File: src/rtl/tt_um_jleugeri_ttt_event_scheduler.sv
// Event scheduler: snapshots a SIZE-bit event vector and emits the index of each
// set bit, lowest first, one per valid/ready handshake, then pulses done.
module tt_um_jleugeri_ttt_event_scheduler #(
    parameter int unsigned SIZE  = 16,
    parameter int unsigned IDX_W = $clog2(SIZE)
) (
    input  logic             clk,
    input  logic             rst_n,
    input  logic             in_valid,
    output logic             in_ready,
    input  logic [SIZE-1:0]  in_vec,
    output logic             out_valid,
    input  logic             out_ready,
    output logic [IDX_W-1:0] out_idx,
    input  logic             abort,
    output logic             busy,
    output logic             done,
    output logic [IDX_W:0]   count
);

    typedef enum logic [1:0] {
        IDLE = 2'd0,
        SCAN = 2'd1,
        DONE = 2'd2
    } state_t;

    state_t            state;
    logic [SIZE-1:0]   pending;
    logic [SIZE-1:0]   pending_cleared;
    logic [IDX_W-1:0]  lsb_idx;
    logic              found;
    logic              handshake;

    // Lowest-set-bit search, driven from the snapshot register only.
    always_comb begin
        lsb_idx = '0;
        found   = 1'b0;
        for (int unsigned i = 0; i < SIZE; i++) begin
            if (!found && pending[i]) begin
                lsb_idx = IDX_W'(i);
                found   = 1'b1;
            end
        end
    end

    // Subtracting one borrows through the trailing zeros, so the AND drops the lowest set bit.
    assign pending_cleared = pending & (pending - SIZE'(1));

    assign in_ready  = (state == IDLE);
    assign out_valid = (state == SCAN);
    assign done      = (state == DONE);
    assign busy      = (state != IDLE);
    assign out_idx   = out_valid ? lsb_idx : '0;
    assign handshake = out_valid && out_ready;

    always_ff @(posedge clk or negedge rst_n) begin
        if (!rst_n) begin
            state   <= IDLE;
            pending <= '0;
            count   <= '0;
        end else begin
            case (state)
                IDLE: begin
                    if (in_valid) begin
                        pending <= in_vec;
                        count   <= '0;
                        state   <= (in_vec != '0) ? SCAN : DONE;
                    end
                end
                SCAN: begin
                    if (handshake) begin
                        count <= count + 1'b1;
                    end
                    if (abort) begin
                        pending <= '0;
                        state   <= DONE;
                    end else if (handshake) begin
                        pending <= pending_cleared;
                        if (pending_cleared == '0) begin
                            state <= DONE;
                        end
                    end
                end
                DONE: begin
                    state <= IDLE;
                end
                default: begin
                    state   <= IDLE;
                    pending <= '0;
                end
            endcase
        end
    end

endmodule

File: config.mk
export PLATFORM = asap7
export DESIGN_NAME = tt_um_jleugeri_ttt_event_scheduler
export DESIGN_NICKNAME = d
export VERILOG_FILES = /design/src/rtl/tt_um_jleugeri_ttt_event_scheduler.sv
export SDC_FILE = /design/constraint.sdc
export NUM_CORES = 1
export LEC_CHECK = 0
export BUFFER_PORTS_ARGS = -buffer_cell BUFx2_ASAP7_75t_R
export CELL_PAD_IN_SITES_DETAIL_PLACEMENT = 1
export CELL_PAD_IN_SITES_GLOBAL_PLACEMENT = 2
export CORE_UTILIZATION = 36
export CORNER = TC
export CTS_CLUSTER_SIZE = 14
export DETAILED_ROUTE_END_ITERATION = 16
export HOLD_SLACK_MARGIN = 6.0
export PLACE_DENSITY_LB_ADDON = 0.1
export SYNTH_ARGS = -nofsm -noshare
export SYNTH_HDL_FRONTEND = slang
export SYNTH_SLANG_ARGS = --single-unit
File: constraint.sdc
# times in ps, capacitances in fF
create_clock -name clk -period 380 [get_ports clk]
set_input_delay 0 -clock clk [delete_from_list [all_inputs] [get_ports clk]]
set_output_delay 0 -clock clk [all_outputs]
set_load 5 [all_outputs]
==> results of run 1 <==
==> through the flow <==
step / instance area [sq um] / hold slack [ps] / power, W / instances
after floorplan: 24.9 / -21.2 / 0.000458 / 217
after global placement: 28.5 / 20.1 / 0.000519 / 302
after detailed placement: 28.5 / 20.8 / 0.000517 / 302
after CTS: 32.5 / 7.21 / 0.000589 / 355
after global routing: 32.6 / 6.44 / 0.000615 / 356
final: 32.6 / 7.91 / 0.000592 / 356
==> synthesized netlist by cell type, drive strengths merged <==
| master | n |
|---|---|
| BUF | 10 |
| AND2 | 7 |
| MAJ | 1 |
| AND3 | 7 |
| AO21 | 28 |
| OR3 | 4 |
| DFFASRHQN | 23 |
| AND5 | 1 |
| AOI22 | 2 |
| AOI221 | 1 |
| TIEHI | 1 |
| AO32 | 22 |
| NAND2 | 14 |
| OA21 | 11 |
| OR4 | 5 |
| INV | 32 |
| AOI21 | 4 |
| OR2 | 3 |
| NOR2 | 5 |
| OR5 | 2 |
| AND4 | 7 |
| OAI21 | 3 |
| OAI22 | 1 |
| OA211 | 1 |
==> report_power, final <==
group / total (W) / switching, W / internal, W
clock network: 0.0000426 / 0.0000234 / 0.0000192
registers: 0.000160 / 0.0000517 / 0.000108
logic: 0.000389 / 0.000204 / 0.000185
==> cell families (layout without fill, tap and decap cells) <==
| logic type | Yosys count | in the layout | synth area share (%) |
|---|---|---|---|
| adders and majority gates | 1 | 1 | 0.548 |
| other | 1 | 23 | 0.183 |
| DFF | 23 | 23 | 36.4 |
| and+or+nand+nor | 55 | 55 | 21.4 |
| buffers and inverters | 42 | 123 | 9.20 |
| AOI/OAI and AO/OA | 73 | 73 | 32.3 |
==> repair_timing <==
item,CTS,global route
hold buffers,49,1
hold endpoints to repair,45,1
setup buffers,0,0
==> worst paths after layout <==
| path | depth (start not counted) | startpoint | slack, ps | to |
|---|---|---|---|---|
| max | 6 | pending[0] | 29 | out_idx[2] |
| min in group asynchronous | 5 | rst_n | 20 | pending[8] |
| max in group asynchronous | 5 | rst_n | 331 | pending[4] |
| max reg2reg | 6 | pending[0] | 43 | state[1] |
| min reg2reg | 2 | count[4] | 72 | count[4] |
| min | 4 | in_vec[15] | 8 | pending[15] |
==> flip-flops by register name, summed over array words and instances (netlist names) <==
signal	cells
state	2
count	5
pending	16
==> critical path: stages (launching register included) <==
cell and delay, ps:
DFFASRHQNx1 88, AND4x2 56, AND4x2 50, OA211x2 34, AO21x1 21, OA21x2 23
BUFx2 27
==> metal layers <==
| metal | share of wire (%) | track usage (%) |
|---|---|---|
| M5 | 2.2 | 1.72 |
| M4 | 9.0 | 2.05 |
| M2 | 40 | 20.1 |
| M7 | 0 | 0 |
| M3 | 49 | 17.5 |
| M6 | 0 | 0 |
==> area by class of cell <==
class	instances	area [sq um]	share of cell area [%]
tie	23	1.01	3.08
clock buffer	4	0.423	1.30
sequential	23	8.72	26.7
multi-input combinational	129	13.0	39.8
inverter	32	1.40	4.29
timing repair buffer	87	6.40	19.6
tap	58	1.69	5.19
==> run summary, run 1 <==
Status - finished clean
TritonRoute pass-1 iters - 4
Share of the synthesized area in the top cell type - 36.4%
CP max FO - 7
Commonest non-fill, non-tap cell in the layout - BUFx2
Crit. End Element - output port
Hold Violations, Final - 0
Post-layout util - 51.4%
Pin count of the biggest net entering global routing - 24
Worst skew pair latency - 50 ps
Via/cell ratio - 6.62
Setup violators final - 0
WP data arrival - 351 ps
Routed WL - 697 um
Root Buffer - BUFx2
Leakage power - 22.5 nW
Mapped Cells - 195
Antenna diode count - 0
Die Y - 10.2 um
Total CTS buffers - 3
Most frequent cells in the layout - 86 x BUFx2, 32 x INVx1, 27 x AO21x1, 23 x DFFASRHQNx1, 23 x TIEHIx1
Slew Limit Fails - 0
Num rows - 29
GPL Wtd Cong - 0.531
Initial core utilization - 37.7%
CTS Buffer Depth - 2
# Max-Cap Violations - 0
GRT Util Overall - 8.55%
Setup crit start kind - register
Post-route setup slack - 29.4 ps
Dpl ws - 51.1 ps
Routed len/inst - 1.96 um
Fin Setup TNS - 0 ps
Layout Nets - 320
# DRC - 0
Pwr dens - 18100 nW/um^2
Mean Syn Cell Area - 0.123 sq um
Resized cells post-CTS - 0
Vias in the first global route - 2251
Yosys reg bits - 23
Yosys Warn Count - 1
Critical path class - register to output port
Routed wl M3 - 340 um
GRT overflow - 0
Fin crit period - 351 ps
CTS Sinks - 23
Final critical-path share of the clock period - 92.3%
Num ports - 34
Reg clk slew, reported paths - 42 ps
Wl on M2 - 277 um
Maximum clock rate - 2850 MHz
Rel. slew slack - 51.7%
Die width - 10.2 um
Dominant cells by area after synthesis - DFFASRHQNx1 36%, AO32x1 11%, AO21x1 9.9%, INVx1 5.8%, NAND2x1 5.1%
# fillers - 510
Clock Skew - 4.33 ps
Syn Std Cell Area - 23.9 sq um
Peak VDD IR - 0.00339 V
CTS tree - built
RSZ-0062 raised after global routing - false
Hold Crit Class - primary input to register
Global-route wire length before repair - 1110 um
Worst-margin pin slew - 155 ps
H-Tree Depth - 1
Share of cells above drive strength 1 - 39.6%
Core area - 63.4 sq um
Number of I/O port buffers - 33
Sequential area share after synthesis - 36.4%
Post-DP HPWL - 482 um
Via Count - 2356
Area Growth Syn to Fin - 36.2%
Die ar. - 103 sq um
1st-iter DRT viols - 39
Cell taking the most area after synthesis - DFFASRHQNx1
Routed Antenna Nets - 0
Count of different cell masters after synthesis - 27
CP Data Required Time - 380 ps
M4 wire len - 63 um
Power figures use the tool's default switching activity.
==> inputs of run 2 (changes only) <==
Settings changed: CTS_CLUSTER_SIZE 14 to default, REMOVE_ABC_BUFFERS from default to 1.
==> run summary, run 2 (synthesis results as in run 1) <==
Root Buffer - BUFx2
1st-iter DRT viols - 44
Setup crit start kind - register
Commonest non-fill, non-tap cell in the layout - BUFx2
Die Y - 10.2 um
CP delay by family, top - simple AND/OR/NAND/NOR gates
Layout Nets - 322
Max incr delay on CP - 88 ps
Hold Violations, Final - 0
WP data arrival - 352 ps
Design area - 32.8 sq um
Resized cells post-CTS - 0
Post-DP HPWL - 476 um
Number of I/O port buffers - 33
Pin count of the biggest net entering global routing - 24
Area Growth Syn to Fin - 36.9%
Fin Setup TNS - 0 ps
WHS - 6.73 ps
GPL Wtd Cong - 0.526
Biggest regs - pending x16, count x5, state x2
Critical-path cell list - AND4x2, AND4x2, OA211x2, AO21x1, OA21x2, BUFx2
Rel. slew slack - 65.3%
Routed Antenna Nets - 0
Vias in the first global route - 2223
GRT overflow - 0
CP Data Required Time - 380 ps
Status - finished clean
Overall Power - 0.000592 W
Maximum clock rate - 2840 MHz
CTS tree - built
Most common cell on crit path - AND4x2
Fin crit period - 352 ps
Routed len/inst - 1.92 um
Critical path class - register to output port
Leakage power - 22.6 nW
Via/cell ratio - 6.51
Routed WL - 686 um
Worst skew pair latency - 51 ps
Peak VDD IR - 0.00348 V
CP max FO - 7
Clock Skew - 4.85 ps
Via Count - 2330
Setup Fix Bufs, Post-CTS - 0
H-Tree Depth - 1
Max FFs per register - 16
Hold Crit Class - primary input to register
Most frequent cells in the layout - 87 x BUFx2, 32 x INVx1, 27 x AO21x1, 23 x DFFASRHQNx1, 23 x TIEHIx1
Buf/Inv on CP - 1
Global-route wire length before repair - 1090 um
Die width - 10.2 um
Total CTS buffers - 3
Worst-margin pin slew - 111 ps
CTS Sinks - 23
Largest register by flop count - pending
Slew Limit Fails - 0
Num ports - 34
Final critical-path share of the clock period - 92.5%
Post-place instance area - 28.6 sq um
Post-Layout Cell Count - 358
Antenna diode count - 0
Crit. End Element - output port
# Max-Cap Violations - 0
Pwr dens - 18100 nW/um^2
CTS Buffer Depth - 2
# DRC - 0
Reg clk slew, reported paths - 45 ps
Placed Cells - 303
Share of cells above drive strength 1 - 40.0%
TritonRoute pass-1 iters - 2
Setup violators final - 0
GRT Util Overall - 8.42%
Num rows - 29
Slowest cell on crit path - DFFASRHQNx1
RSZ-0062 raised after global routing - false
Initial core utilization - 37.7%
Core area - 63.4 sq um
Die ar. - 103 sq um
run 2: cell count changes in the layout (fill, tap and decap cells not counted):
cell   delta
BUFx3     +1
BUFx2     +1
run 2: path summary, 6_finish.rpt:
path	startpoint	to	slack [ps]	cells after the start
min in group asynchronous	rst_n	pending[8]	19	5
hold / removal	out_ready	count[4]	7	4
setup reg to reg	pending[0]	state[1]	47	6
setup / recovery	pending[0]	out_idx[2]	28	6
max in group asynchronous	rst_n	pending[5]	331	5
hold reg to reg	count[4]	count[4]	71	2
run 2: layout make-up:
cell class | count | area, sq um
fill | 492 | 30.6
multi-input combinational | 129 | 13.0
sequential | 23 | 8.72
timing repair buffer | 89 | 6.56
tap | 58 | 1.69
inverter | 32 | 1.40
tie | 23 | 1.01
clock buffer | 4 | 0.423
run 2: where the power goes:
group          internal (W)  switching [W]  leakage (nW)
Clock             0.0000192      0.0000243         0.512
Sequential         0.000108      0.0000517          3.71
Combinational      0.000186       0.000203          18.4
Total              0.000314       0.000279          22.6
run 2: worst reg2reg max path, delay by kind of cell (launching register included):
family	cells	stage delay, ps
AND/OR/NAND/NOR	4	197
flip-flops	1	88
AO/OA/AOI/OAI	2	32
run 2: repair_timing:
item / CTS / global route
hold buffers: 50 / 1
hold endpoints to repair: 45 / 1
endpoints found under the setup margin: 0 / 0
run 2: per-stage QoR:
stage	setup WS, ps	utilization (%)
floorplan	6.05	-
global placement	55.5	45.1
detailed placement	52.1	45.1
CTS	30.3	51.6
global route	20.3	51.7
finish	28.4	51.7
run 2: metal layers:
layer  up-vias  routed length (um)  track usage, %
M7           -                   0               0
M6           0                   0               0
M5           0                  18            1.81
M4          18                  56            1.57
M3         127                 337            17.9
M2        1289                 273            19.4
M1         896                   -               -
